**src/rtl/dff_down_counter.sv**
```systemverilog
// Loadable down-counter / countdown timer with a one-cycle done pulse.
// Optional auto-reload turns it into a periodic tick generator.
module dff_down_counter #(
    parameter int WIDTH       = 8,
    parameter bit AUTO_RELOAD = 1'b0
) (
    input  logic             clk,
    input  logic             reset,
    input  logic             load_valid,
    output logic             load_ready,
    input  logic [WIDTH-1:0] load_value,
    input  logic             enable,
    input  logic             abort,
    output logic [WIDTH-1:0] count,
    output logic             busy,
    output logic             done
);

    typedef enum logic {
        ST_IDLE = 1'b0,
        ST_RUN  = 1'b1
    } state_t;

    localparam logic [WIDTH-1:0] CNT_ZERO = {WIDTH{1'b0}};
    localparam logic [WIDTH-1:0] CNT_ONE  = {{(WIDTH-1){1'b0}}, 1'b1};

    state_t           state_q;
    state_t           state_d;
    logic [WIDTH-1:0] count_q;
    logic [WIDTH-1:0] count_d;
    logic [WIDTH-1:0] reload_q;
    logic [WIDTH-1:0] reload_d;
    logic             done_q;
    logic             done_d;

    // State, count, reload value and done pulse registers.
    always_ff @(posedge clk or posedge reset) begin
        if (reset) begin
            state_q  <= ST_IDLE;
            count_q  <= CNT_ZERO;
            reload_q <= CNT_ZERO;
            done_q   <= 1'b0;
        end else begin
            state_q  <= state_d;
            count_q  <= count_d;
            reload_q <= reload_d;
            done_q   <= done_d;
        end
    end

    // Next-state logic: abort beats terminal/decrement, which beats load.
    always_comb begin
        state_d  = state_q;
        count_d  = count_q;
        reload_d = reload_q;
        done_d   = 1'b0;
        if (abort) begin
            state_d = ST_IDLE;
            count_d = CNT_ZERO;
        end else begin
            case (state_q)
                ST_IDLE: begin
                    if (load_valid) begin
                        if (load_value != CNT_ZERO) begin
                            count_d  = load_value;
                            reload_d = load_value;
                            state_d  = ST_RUN;
                        end else begin
                            // A zero load completes immediately without entering RUN.
                            count_d = CNT_ZERO;
                            done_d  = 1'b1;
                        end
                    end else begin
                        count_d = count_q;
                    end
                end
                ST_RUN: begin
                    if (enable) begin
                        if (count_q > CNT_ONE) begin
                            count_d = count_q - CNT_ONE;
                        end else if (count_q == CNT_ONE) begin
                            done_d = 1'b1;
                            if (AUTO_RELOAD) begin
                                count_d = reload_q;
                            end else begin
                                count_d = CNT_ZERO;
                                state_d = ST_IDLE;
                            end
                        end else begin
                            // Zero in RUN is unreachable; recover quietly without a pulse.
                            count_d = CNT_ZERO;
                            state_d = ST_IDLE;
                        end
                    end else begin
                        count_d = count_q;
                    end
                end
                default: begin
                    state_d = ST_IDLE;
                    count_d = CNT_ZERO;
                end
            endcase
        end
    end

    assign load_ready = (state_q == ST_IDLE);
    assign busy       = (state_q == ST_RUN);
    assign count      = count_q;
    assign done       = done_q;

endmodule

```
**config.mk**
```make
export PLATFORM = asap7
export DESIGN_NAME = dff_down_counter
export DESIGN_NICKNAME = d
export VERILOG_FILES = /design/src/rtl/dff_down_counter.sv
export SDC_FILE = /design/constraint.sdc
export NUM_CORES = 1
export LEC_CHECK = 0
export BUFFER_PORTS_ARGS = -buffer_cell BUFx2_ASAP7_75t_R
export CAP_MARGIN = 5
export CORE_MARGIN = 1.2
export CORE_UTILIZATION = 40
export CORNER = TC
export DETAILED_ROUTE_END_ITERATION = 10
export PLACE_DENSITY = 0.62
export RECOVER_POWER = 25
export SYNTH_ARGS = -nofsm -noshare
export SYNTH_HDL_FRONTEND = slang
export SYNTH_SLANG_ARGS = --single-unit
```
**constraint.sdc**
```tcl
# times in ps, capacitances in fF
create_clock -name clk -period 280 [get_ports clk]
set_input_delay 56 -clock clk [delete_from_list [all_inputs] [get_ports clk]]
set_output_delay 56 -clock clk [all_outputs]
set_load 0.5 [all_outputs]
```
# Word level (Yosys, flattened, before mapping)
# Cells that the tools add are included.
[op_classes]
add_sub_neg = 1
order_cmp = 1
eq_ne = 3
n_reduce_logical = 2
bitwise = 1
mux = 19
[ops]
columns = ["op", "n"]
rows = [
  ["8-bit 2-to-1 mux", 5],
  ["8-bit one-hot mux with 2 select lines", 1],
  ["1-bit 2-to-1 mux", 11],
  ["8-bit by 1-bit == test with 1-bit output, second input constant", 1],
  ["8-bit by 1-bit greater-than comparator with 1-bit output, second input constant", 1],
  ["8-bit nonzero test", 1],
  ["8-bit by 1-bit subtractor with 8-bit output, second input constant", 1],
  ["1-bit one-hot mux with 2 select lines", 2],
  ["3-bit by 2-bit != test with 1-bit output, second input constant", 1],
  ["3-bit != test, second input constant", 1],
  ["2-bit AND reduction", 1],
  ["1-bit inverter", 1],
]
[word_totals]
reg_bits = 10
input_bits = 13
output_inout_bits = 11
wordCells = 30

# Depth between registers and ports, before layout
# Gate-level depths: netlist (run 1).
[logic_depth]
depth_word = 6
ltp_mapped = 6

# Worst setup path before layout (run 1)
# OpenSTA, ideal clock, no wires.
[synth_path]
path_kind = "register -> register"
startpoint = "register count_q[1], in the netlist count[1]"
endpoint = "register count_q[5], in the netlist count[5]"
required_time_ps = 271.4
slack_ps = 31.6
path_buffers = 0
path_stages_with_launch = 5
arrival_time_ps = 239.7
cell_sequence = "DFFASRHQNx1 -> AND4x2 -> AOI211x1 -> OA211x2 -> AO221x2"
[synth_between]
elab_chain_cells = 5
[synth_rtl]
columns = ["element", "line_no", "source"]
rows = [
  ["start, declared", "29", "logic [WIDTH-1:0] count_q;"],
  ["start signal, assigned", "45", "count_q <= count_d;"],
  ["8-bit by 1-bit subtractor with 8-bit output / 8-bit by 1-bit greater-than comparator with 1-bit output (equally long branches)", "80, 79", ""],
  ["8-bit 2-to-1 mux *", "79", "if (count_q > CNT_ONE) begin"],
  ["8-bit 2-to-1 mux *", "78", "if (enable) begin"],
  ["8-bit one-hot mux with 2 select lines *", "61", "case (state_q)"],
  ["8-bit 2-to-1 mux *", "57", "if (abort) begin"],
]
# Every way passes the cells marked *; elsewhere a longest branch is shown, timed or not. The select of a mux whose other input is x is not followed.
# A chain may end at the register's enable or synchronous reset.

# Worst setup path after layout (run 1)
[layout_path]
startpoint = "register count_q[2], in the netlist count[2]"
endpoint = "register count_q[5], in the netlist count[5]"
# The elaborated chain is that of the path after synthesis.

==> impl_summary.log, run 1 <==
INFO  metric status = finished clean
INFO  metric ys.flop_type = DFFASRHQNx1_ASAP7_75t_R
INFO  metric cp-start-kind = flip-flop
INFO  metric post_synth_num_cell_types = 28
INFO  metric gp_routability_congestion = 0.470
INFO  metric vias_per_std_cell = 5.95
INFO  metric numCtsBuffers = 3
INFO  metric grt_pass1_vias = 846
INFO  metric clockRootBuffer = BUFx2_ASAP7_75t_R
INFO  metric synth_sequential_area_ratio = 37.0%
INFO  metric hold_viol_final = 0
INFO  metric antenna_cells_inserted = 0
INFO  metric final.period_utilization = 90.3%
INFO  metric syn-instance-count = 76
INFO  metric post_cts.repair.setup_buffers = 0
INFO  metric grt_remaining_overflow = 0
INFO  metric setup_violations = 0
INFO  metric htree_levels = 1
INFO  metric wl = 232 um
INFO  metric wl_per_cell = 1.59 um
INFO  metric critPathMaxFanout = 7
INFO  metric cts_resized = 0
INFO  metric clock-skew-final = 2.14 ps
INFO  metric final_max_slew_viol_count = 0
INFO  metric drive_above_1_share = 39.1%
INFO  metric initial_core_util = 42.5%
INFO  metric dieWidth = 7.46 um
INFO  metric clk-insertion-delay-late = 40 ps
INFO  metric fp.coreArea = 24.1 um^2
INFO  metric critical_path_arrival = 289 ps
INFO  metric relSlewSlack = 73.2%
INFO  metric worst-slew-pin-transition = 85.8 ps
INFO  metric post-route-min-period = 253 ps
INFO  metric cts_tree = done
INFO  metric detail_route.first_pass.iterations = 3
INFO  metric die-area = 55.7 um^2
INFO  metric worstSetupPathType = reg2reg
INFO  metric io_buffers = 23
INFO  metric clock_sinks = 10
INFO  metric nets = 125
INFO  metric clockBufferDepth = 2
INFO  metric vdd_drop_max = 0.00318 V
INFO  metric maximum_number_of_pins_on_one_net_before_global_route_repair = 11
INFO  metric areaGrowthSynthToFinish = 32.0%
INFO  metric die-height = 7.46 um
INFO  metric endpoint_kind = flip-flop
INFO  metric dr.first_iter.drc_count = 12
INFO  metric final_core_util = 56.0%
INFO  metric p_leak = 8.68 nW
INFO  metric final.setup.worst_slack = 27.2 ps
INFO  metric avgSynthCellArea = 0.135 um^2
INFO  metric rsz0062_at_grt = false
INFO  metric grt_pass1_wl = 387 um
INFO  metric max_cap_viol_count = 0
INFO  metric global_route.usage.total = 5.30%
INFO  metric synth-async-reset-ratio = 100%
INFO  metric regToRegSetupSlack = 27 ps
INFO  metric detailedPlace.worstSlack = 30.0 ps
INFO  metric yosysWarnings = 1
INFO  metric synth_area = 10.3 um^2
INFO  metric hold_wc_path_type = in2async
INFO  metric floorplan.io_pins = 24
INFO  metric timing.reg2reg.worst_path_depth = 4
INFO  metric power_density = 8630 nW/um^2
INFO  metric synth.ff_latch_count = 10
INFO  metric vias = 868
INFO  metric post-route-drc-count = 0
INFO  metric dp.final_hpwl = 185 um
INFO  metric final_common_cell = BUFx2_ASAP7_75t_R
INFO  metric cp.required = 316 ps
INFO  metric cts_hold_buf = 0
INFO  metric route.antenna.remaining_nets = 0
INFO  metric placementRows = 18
INFO  metric final_cell_mix = BUFx2_ASAP7_75t_R (26), INVx1_ASAP7_75t_R (14), DFFASRHQNx1_ASAP7_75t_R (10), TIEHIx1_ASAP7_75t_R (10), NAND2x1_ASAP7_75t_R (6)
INFO  metric max_clock_freq = 3960 MHz
INFO  metric totalNegativeSetupSlack = 0 ps
INFO  metric cts.reportedPaths.clkPinSlew = 20 ps
## synth_stat cells, drive strengths merged, types with 2 or more instances
cell	n	area, um^2
AND2	3	0.262
AND3	4	0.481
AND4	5	0.554
AO21	4	0.350
AO22	2	0.262
AO221	3	0.452
AOI211	2	0.350
AOI22	2	0.292
BUF	3	0.233
DFFASRHQN	10	3.79
INV	14	0.612
NAND2	6	0.525
NOR2	4	0.350
OA211	2	0.233
OR5	4	0.467
## kinds of logic (layout without fill, tap and decap cells)
family / Yosys count / count (layout) / synth area share, %
buffers and inverters: 17 / 42 / 8.25
AND/OR/NAND/NOR: 27 / 27 / 26.7
AO/OA/AOI/OAI: 19 / 19 / 24.5
other: 1 / 10 / 0.427
flip-flops: 10 / 10 / 37.0
XOR/XNOR: 2 / 2 / 3.13
## critical path, stage by stage, from the launching register on
cell and delay, ps:
DFFASRHQNx1_ASAP7_75t_R 70, AND4x2_ASAP7_75t_R 45, AOI211x1_ASAP7_75t_R 42, OA211x2_ASAP7_75t_R 57, AO221x2_ASAP7_75t_R 36
## layout make-up
cell class	count	area (um^2)
Fill cell	142	10.6
Multi-Input combinational cell	48	5.57
Sequential cell	10	3.79
Timing Repair Buffer	25	1.85
Tap cell	36	1.05
Inverter	14	0.612
Tie cell	10	0.437
Clock buffer	3	0.219
## sequential cells by signal, indices dropped and copies added, names as in the netlist
signal  count
count       8
busy        1
done        1
## per-stage QoR
stage               power (W)  hold WS (ps)  std cells  instance area [um^2]
finish               0.000117          31.5        146                  13.5
global route         0.000122          33.7        146                  13.5
CTS                  0.000117          33.5        146                  13.5
detailed placement  0.0000919          74.5        143                  13.3
global placement    0.0000922          73.8        143                  13.3
floorplan           0.0000785          55.6         85                  10.6
## final timing paths
kind	start	to
max in group asynchronous	reset	count[4]$_DFFE_PP0P_
worst min register to register	count[7]$_DFFE_PP0P_	count[7]$_DFFE_PP0P_
worst max register to register	count[2]$_DFFE_PP0P_	count[5]$_DFFE_PP0P_
worst max-delay path	count[2]$_DFFE_PP0P_	count[5]$_DFFE_PP0P_
worst min-delay path	reset	count[1]$_DFFE_PP0P_
min in group clk	abort	busy$_DFF_PP0_
## where the power goes
part	switching [W]	internal (W)	leakage, nW	total, W
Clock	0.0000145	0.0000110	0.205	0.0000255
Combinational	0.0000256	0.0000267	6.94	0.0000523
Sequential	0.00000476	0.0000341	1.54	0.0000389
## layer usage
layer	global-route usage (%)	routed length, um	part of all wire, %	vias up
M1	-	-	-	332
M2	10.9	81	35	453
M3	9.93	111	48	65
M4	1.59	21	9.1	18
M5	3.71	18	7.8	0
M6	0	0	0	0
M7	0	0	0	-
(Power assumes the default switching activity.)
==> run 2, diff against run 1 <==
GPL_TIMING_DRIVEN = 0   (was not set)
==> impl_summary.log, run 2 (same netlist as run 1, synthesis figures left out) <==
INFO  metric cts.reportedPaths.clkPinSlew = 22 ps (was 20 ps)
INFO  metric final_cell_mix = BUFx2_ASAP7_75t_R (27), INVx1_ASAP7_75t_R (14), DFFASRHQNx1_ASAP7_75t_R (10), TIEHIx1_ASAP7_75t_R (10), NAND2x1_ASAP7_75t_R (6) (was BUFx2_ASAP7_75t_R (26), INVx1_ASAP7_75t_R (14), DFFASRHQNx1_ASAP7_75t_R (10), TIEHIx1_ASAP7_75t_R (10), NAND2x1_ASAP7_75t_R (6))
INFO  metric post-route-drc-count = 0 (unchanged)
INFO  metric gp_routability_congestion = 0.465 (was 0.470)
INFO  metric post-route-min-period = 271 ps (was 253 ps)
INFO  metric power_frac_comb = 40.5% (was 44.8%)
INFO  metric wl = 236 um (was 232 um)
INFO  metric vias_per_std_cell = 5.93 (was 5.95)
INFO  metric placementRows = 18 (unchanged)
INFO  metric cp-start-kind = flip-flop (unchanged)
INFO  metric dp.final_hpwl = 191 um (was 185 um)
INFO  metric finalPower = 0.000131 W (was 0.000117 W)
INFO  metric cts_tree = done (unchanged)
INFO  metric die-area = 55.7 um^2 (unchanged)
INFO  metric clockBufferDepth = 2 (unchanged)
INFO  metric grt_util_m2 = 11.4% (was 10.9%)
INFO  metric die-height = 7.46 um (unchanged)
INFO  metric nets = 127 (was 125)
INFO  metric worstSetupPathType = reg2reg (unchanged)
INFO  metric route.antenna.remaining_nets = 0 (unchanged)
INFO  metric clockRootBuffer = BUFx2_ASAP7_75t_R (unchanged)
INFO  metric htree_levels = 1 (unchanged)
INFO  metric grt_remaining_overflow = 0 (unchanged)
INFO  metric sw_pwr = 0.0000467 W (was 0.0000448 W)
INFO  metric final_core_util = 57.4% (was 56.0%)
INFO  metric final.period_utilization = 96.7% (was 90.3%)
INFO  metric dieWidth = 7.46 um (unchanged)
INFO  metric worst-slew-pin-transition = 87.9 ps (was 85.8 ps)
INFO  metric cellInternalPower = 0.0000845 W (was 0.0000719 W)
INFO  metric max_cap_viol_count = 0 (unchanged)
INFO  metric clk-insertion-delay-late = 41 ps (was 40 ps)
INFO  metric wl_per_cell = 1.58 um (was 1.59 um)
INFO  metric m4_usage = 1.67% (was 1.59%)
INFO  metric clock_sinks = 10 (unchanged)
INFO  metric numCtsBuffers = 3 (unchanged)
INFO  metric largest_register_ffs = 8 (unchanged)
INFO  metric grt_pass1_wl = 371 um (was 387 um)
INFO  metric status = finished clean (unchanged)
INFO  metric n_fill_cell = 154 (was 142)
INFO  metric swShare = 35.6% (was 38.4%)
INFO  metric grt_pass1_vias = 847 (was 846)
INFO  metric seq_power_share = 30.0% (was 33.3%)
INFO  metric io_buffers = 22 (was 23)
INFO  metric vias = 884 (was 868)
INFO  metric floorplan.io_pins = 24 (unchanged)
INFO  metric hold_viol_final = 0 (unchanged)
INFO  metric dr.first_iter.drc_count = 45 (was 12)
INFO  metric hold_wc_path_type = in2async (unchanged)
INFO  metric initial_core_util = 42.5% (unchanged)
INFO  metric critPathMaxFanout = 7 (unchanged)
INFO  metric totalNegativeSetupSlack = 0 ps (unchanged)
INFO  metric p_leak = 9.16 nW (was 8.68 nW)
INFO  metric top_usage_layer = M2 (unchanged)
INFO  metric cp.required = 315 ps (was 316 ps)
INFO  metric power_density = 9470 nW/um^2 (was 8630 nW/um^2)
INFO  metric clock-skew-final = 2.53 ps (was 2.14 ps)
INFO  metric fp.coreArea = 24.1 um^2 (unchanged)
INFO  metric drive_above_1_share = 40.7% (was 39.1%)
INFO  metric global_route.usage.total = 5.18% (was 5.30%)
INFO  metric endpoint_kind = flip-flop (unchanged)
INFO  metric final_max_slew_viol_count = 0 (unchanged)
INFO  metric pwr-share-clk = 29.5% (was 21.9%)
INFO  metric vdd_drop_max = 0.00399 V (was 0.00318 V)
INFO  metric relSlewSlack = 72.5% (was 73.2%)
INFO  metric critical_path_arrival = 306 ps (was 289 ps)
INFO  metric final_common_cell = BUFx2_ASAP7_75t_R (unchanged)
INFO  metric detail_route.first_pass.iterations = 3 (unchanged)
INFO  metric areaGrowthSynthToFinish = 35.3% (was 32.0%)
INFO  metric rsz0062_at_grt = false (unchanged)
INFO  metric max_clock_freq = 3700 MHz (was 3960 MHz)
INFO  metric antenna_cells_inserted = 0 (unchanged)
INFO  metric maximum_number_of_pins_on_one_net_before_global_route_repair = 11 (unchanged)
INFO  metric groute.layer.m3.usage = 8.93% (was 9.93%)
INFO  metric setup_violations = 0 (unchanged)
run 2: cell count changes in the layout (fill, tap and decap cells not counted):
| cell | change |
|---|---|
| BUFx2_ASAP7_75t_R | +1 |
| BUFx3_ASAP7_75t_R | +1 |
| BUFx8_ASAP7_75t_R | +1 |
run 2: per-layer routing:
metal | wire length (um) | part of all wire, %
M7 | 0 | 0
M6 | 0 | 0
M5 | 19 | 8.1
M4 | 22 | 9.3
M3 | 102 | 43
M2 | 91 | 39
run 2: layout make-up:
type                            instances  area, um^2  area share, %
Buffer                                  3       0.233           1.68
Clock buffer                            4       0.394           2.84
Inverter                               14       0.612           4.42
Multi-Input combinational cell         48        5.57           40.2
Sequential cell                        10        3.79           27.3
Tap cell                               36        1.05           7.57
Tie cell                               10       0.437           3.15
Timing Repair Buffer                   24        1.78           12.8
run 2: path summary, 6_finish.rpt:
check                                      from                    to  slack, ps  depth (start not counted)
hold reg to reg            count[7]$_DFFE_PP0P_  count[7]$_DFFE_PP0P_         72                          2
setup / recovery           count[1]$_DFFE_PP0P_  count[5]$_DFFE_PP0P_          9                          4
max in group asynchronous                 reset  count[6]$_DFFE_PP0P_        228                          2
hold / removal                            reset  count[1]$_DFFE_PP0P_         31                          2
min in group clk                          abort        busy$_DFF_PP0_         33                          2
setup reg to reg           count[1]$_DFFE_PP0P_  count[5]$_DFFE_PP0P_          9                          4
run 2: metrics by stage:
stage	hold slack [ps]	instance area (um^2)	cells	worst slack (ps)
2_1_floorplan	55.6	10.6	85	31.6
3_3_place_gp	73.5	13.3	143	7.79
3_5_place_dp	74.1	13.3	143	9.33
4_1_cts	31.8	13.7	147	5.86
5_1_grt	31.9	13.9	149	0.0214
6_report	31.0	13.9	149	9.37
run 2: timing repair:
| item | in CTS | in global routing |
|---|---|---|
| setup endpoints to repair | 0 | 1 |
| hold buffers | 0 | 0 |
| resized for setup | 0 | 0 |
| setup buffers | 0 | 2 |
| endpoints found under the hold margin | 0 | 0 |
run 2: power by group through the flow:
stage / clock [W] / combinational (W) / sequential (W)
after floorplan: 0 / 0.0000390 / 0.0000395
after global placement: 0 / 0.0000516 / 0.0000402
after detailed placement: 0 / 0.0000517 / 0.0000404
after CTS: 0.0000384 / 0.0000518 / 0.0000395
after global routing: 0.0000402 / 0.0000563 / 0.0000398
final: 0.0000387 / 0.0000531 / 0.0000394
run 2: critical path, stage by stage (launching register included):
cell and delay, ps:
DFFASRHQNx1_ASAP7_75t_R 78, AND4x2_ASAP7_75t_R 49, AOI211x1_ASAP7_75t_R 42, OA211x2_ASAP7_75t_R 58, AO221x2_ASAP7_75t_R 36
==> run 3, diff against run 2 <==
ABC_AREA = 1   (was not set)
PLACE_DENSITY = 0.61   (was 0.62)
SKIP_LAST_GASP = 1   (was not set)
==> impl_summary.log, run 3 <==
INFO  metric worst-slew-pin-transition = 102 ps (was 87.9 ps)
INFO  metric relSlewSlack = 68.2% (was 72.5%)
INFO  metric synth-async-reset-ratio = 100% (unchanged)
INFO  metric wl_per_cell = 1.41 um (was 1.58 um)
INFO  metric areaGrowthSynthToFinish = 30.9% (was 35.3%)
INFO  metric grt_pass1_wl = 382 um (was 371 um)
INFO  metric clock_sinks = 10 (unchanged)
INFO  metric synth_common_cells = NAND2x1_ASAP7_75t_R (16), INVx1_ASAP7_75t_R (13), DFFASRHQNx1_ASAP7_75t_R (10) (was INVx1_ASAP7_75t_R (14), DFFASRHQNx1_ASAP7_75t_R (10), NAND2x1_ASAP7_75t_R (6))
INFO  metric fp.coreArea = 27.1 um^2 (was 24.1 um^2)
INFO  metric wl_m2 = 88 um (was 91 um)
INFO  metric detailroute.wirelength.m3 = 107 um (was 102 um)
INFO  metric critical_path.startpoint = busy$_DFF_PP0_ (was count[1]$_DFFE_PP0P_)
INFO  metric cts_tree = done (unchanged)
INFO  metric critPathMaxFanout = 9 (was 7)
INFO  metric hold_wc_path_type = in2reg (was in2async)
INFO  metric maximum_number_of_pins_on_one_net_before_global_route_repair = 11 (unchanged)
INFO  metric xor_and_xnor_area_share_after_synthesis = 4.16% (was 3.13%)
INFO  metric antenna_cells_inserted = 0 (unchanged)
INFO  metric post_synth_num_cell_types = 21 (was 28)
INFO  metric endpoint_kind = flip-flop (unchanged)
INFO  metric synth_most_common_cell = NAND2x1_ASAP7_75t_R (was INVx1_ASAP7_75t_R)
INFO  metric synth_sequential_area_ratio = 32.8% (was 37.0%)
INFO  metric die-height = 7.78 um (was 7.46 um)
INFO  metric largest_register_ffs = 8 (unchanged)
INFO  metric ys_top_cells_by_area = DFFASRHQNx1_ASAP7_75t_R (33%), NAND2x1_ASAP7_75t_R (12%), OAI21x1_ASAP7_75t_R (9.1%), AOI21x1_ASAP7_75t_R (7.1%), AOI22x1_ASAP7_75t_R (5.0%) (was DFFASRHQNx1_ASAP7_75t_R (37%), INVx1_ASAP7_75t_R (6.0%), NAND2x1_ASAP7_75t_R (5.1%), OR5x1_ASAP7_75t_R (4.6%), AND4x2_ASAP7_75t_R (3.4%))
INFO  metric syn-instance-count = 90 (was 76)
INFO  metric timing.rr.start = busy$_DFF_PP0_ (was count[1]$_DFFE_PP0P_)
INFO  metric dieWidth = 7.78 um (was 7.46 um)
INFO  metric htree_levels = 1 (unchanged)
INFO  metric dp.final_hpwl = 186 um (was 191 um)
INFO  metric cp.required = 303 ps (was 315 ps)
INFO  metric critical_path_arrival = 280 ps (was 306 ps)
INFO  metric avgSynthCellArea = 0.128 um^2 (was 0.135 um^2)
INFO  metric post_cts.repair.setup_buffers = 0 (unchanged)
INFO  metric vias_per_std_cell = 5.29 (was 5.93)
INFO  metric crit_path_end = count[2]$_DFFE_PP0P_ (was count[5]$_DFFE_PP0P_)
INFO  metric numCtsBuffers = 3 (unchanged)
INFO  metric synth_comb_area_leader = simple AND/OR/NAND/NOR gates (unchanged)
INFO  metric final_max_slew_viol_count = 0 (unchanged)
INFO  metric regToRegSetupSlack = 22 ps (was 9 ps)
INFO  metric reg2reg_to = count[2]$_DFFE_PP0P_ (was count[5]$_DFFE_PP0P_)
INFO  metric timing.reg2reg.worst_path_depth = 7 (was 4)
INFO  metric nets = 140 (was 127)
INFO  metric clk-insertion-delay-late = 40 ps (was 41 ps)
INFO  metric cp-start-kind = flip-flop (unchanged)
INFO  metric wl = 232 um (was 236 um)
INFO  metric max_clock_freq = 3880 MHz (was 3700 MHz)
INFO  metric cts.reportedPaths.clkPinSlew = 22 ps (about the same)
INFO  metric final.period_utilization = 92.1% (was 96.7%)
INFO  metric setup_violations = 0 (unchanged)
INFO  metric worstSetupPathType = reg2reg (unchanged)
INFO  metric ys.flop_type = DFFASRHQNx1_ASAP7_75t_R (unchanged)
INFO  metric power_density = 9880 nW/um^2 (was 9470 nW/um^2)
INFO  metric status = finished clean (unchanged)
INFO  metric yosys.area.top_type = DFFASRHQNx1_ASAP7_75t_R (unchanged)
INFO  metric vdd_drop_max = 0.00331 V (was 0.00399 V)
INFO  metric drive_above_1_share = 32.5% (was 40.7%)
INFO  metric rsz0062_at_grt = false (unchanged)
INFO  metric clock-skew-final = 2.45 ps (was 2.53 ps)
INFO  metric final_common_cell = BUFx2_ASAP7_75t_R (unchanged)
INFO  metric cts_hold_buf = 0 (unchanged)
INFO  metric compound_gate_fraction_of_synth_area = 25.6% (was 24.5%)
INFO  metric synth_area = 11.6 um^2 (was 10.3 um^2)
INFO  metric synth.ff_latch_count = 10 (unchanged)
INFO  metric max_cap_viol_count = 0 (unchanged)
INFO  metric totalNegativeSetupSlack = 0 ps (unchanged)
INFO  metric clockRootBuffer = BUFx2_ASAP7_75t_R (unchanged)
INFO  metric grt_remaining_overflow = 0 (unchanged)
INFO  metric synth_fa_ha_area_share = 0% (unchanged)
INFO  metric yosysTopAreaCellShare = 32.8% (was 37.0%)
INFO  metric global_route.usage.total = 5.07% (was 5.18%)
INFO  metric final_cell_mix = BUFx2_ASAP7_75t_R (28), NAND2x1_ASAP7_75t_R (16), INVx1_ASAP7_75t_R (13) (was BUFx2_ASAP7_75t_R (27), INVx1_ASAP7_75t_R (14), DFFASRHQNx1_ASAP7_75t_R (10), TIEHIx1_ASAP7_75t_R (10), NAND2x1_ASAP7_75t_R (6))
INFO  metric grt_pass1_vias = 886 (was 847)
INFO  metric io_buffers = 23 (was 22)
INFO  metric synth-simple-area-share = 27.1% (was 26.7%)
INFO  metric detail_route.first_pass.iterations = 2 (was 3)
INFO  metric post-route-min-period = 258 ps (was 271 ps)
INFO  metric gp_routability_congestion = 0.452 (was 0.465)
INFO  metric placementRows = 19 (was 18)
INFO  metric m4RoutedLength = 21 um (was 22 um)
INFO  metric cts_resized = 0 (unchanged)
INFO  metric die-area = 60.5 um^2 (was 55.7 um^2)
INFO  metric hold_viol_final = 0 (unchanged)
INFO  metric post-route-drc-count = 0 (unchanged)
INFO  metric yosysWarnings = 1 (unchanged)
INFO  metric clockBufferDepth = 2 (unchanged)
INFO  metric dr.first_iter.drc_count = 11 (was 45)
INFO  metric route.antenna.remaining_nets = 0 (unchanged)
INFO  metric initial_core_util = 42.6% (was 42.5%)
INFO  metric p_leak = 9.92 nW (was 9.16 nW)
INFO  metric final_cells = 164 (was 149)
INFO  metric floorplan.io_pins = 24 (unchanged)
INFO  metric placed_cells_incl_taps = 160 (was 143)
INFO  metric vias = 868 (was 884)
run 3: final cells by class:
cell class / instances / area [um^2]
inverter: 14 / 0.714
fill: 170 / 12.0
timing repair buffer: 23 / 1.68
tap: 38 / 1.11
buffer: 4 / 0.437
sequential: 10 / 3.79
tie: 10 / 0.437
multi-input combinational: 61 / 6.58
clock buffer: 4 / 0.394
run 3: how the worst min path moves through the flow:
stage | start | endpoint | slack [ps] | cells after the start
after floorplan | abort | done$_DFF_PP0_ | 51 | 1
after global placement | count[7]$_DFFE_PP0P_ | count[7]$_DFFE_PP0P_ | 60 | 1
after detailed placement | count[7]$_DFFE_PP0P_ | count[7]$_DFFE_PP0P_ | 60 | 1
after CTS | abort | done$_DFF_PP0_ | 28 | 2
after global routing | abort | done$_DFF_PP0_ | 27 | 2
final | abort | done$_DFF_PP0_ | 29 | 2
run 3: metal layers:
metal | up-vias | part of all wire, % | GRT usage [%]
M7 | - | 0 | 0
M6 | 0 | 0 | 0
M5 | 0 | 6.0 | 2.21
M4 | 16 | 9.1 | 2.22
M3 | 37 | 46 | 9.93
M2 | 464 | 38 | 10.5
M1 | 351 | - | -
run 3: where the power goes:
part	internal, W	total (W)	switching (W)
Sequential	0.0000357	0.0000404	0.00000473
Combinational	0.0000300	0.0000706	0.0000406
Clock	0.0000228	0.0000386	0.0000157
Total	0.0000885	0.000150	0.0000610
run 3: through the flow:
stage	util [%]	hold slack [ps]	power (W)	setup WS (ps)	area, um^2
5_1_grt	55.7	27.2	0.000156	12.1	15.1
3_5_place_dp	54.3	60.5	0.000112	18.6	14.7
3_3_place_gp	54.3	60.5	0.000112	20.7	14.7
4_1_cts	55.7	27.7	0.000151	20.8	15.1
6_report	55.7	28.6	0.000150	22.1	15.1
2_1_floorplan	-	50.6	0.0000974	36.2	12.0
run 3: logic make-up after synthesis:
logic type / after synthesis
AND/OR/NAND/NOR: 33
XOR/XNOR: 3
flip-flops: 10
buffers and inverters: 18
other: 1
AO/OA/AOI/OAI: 25
run 3: critical path, stage by stage (launching register included):
cell	delay (ps)
DFFASRHQNx1_ASAP7_75t_R	67
BUFx6f_ASAP7_75t_R	29
INVx8_ASAP7_75t_R	9
AO21x1_ASAP7_75t_R	20
AOI21x1_ASAP7_75t_R	34
OR2x2_ASAP7_75t_R	40
BUFx6f_ASAP7_75t_R	23
OAI21x1_ASAP7_75t_R	15
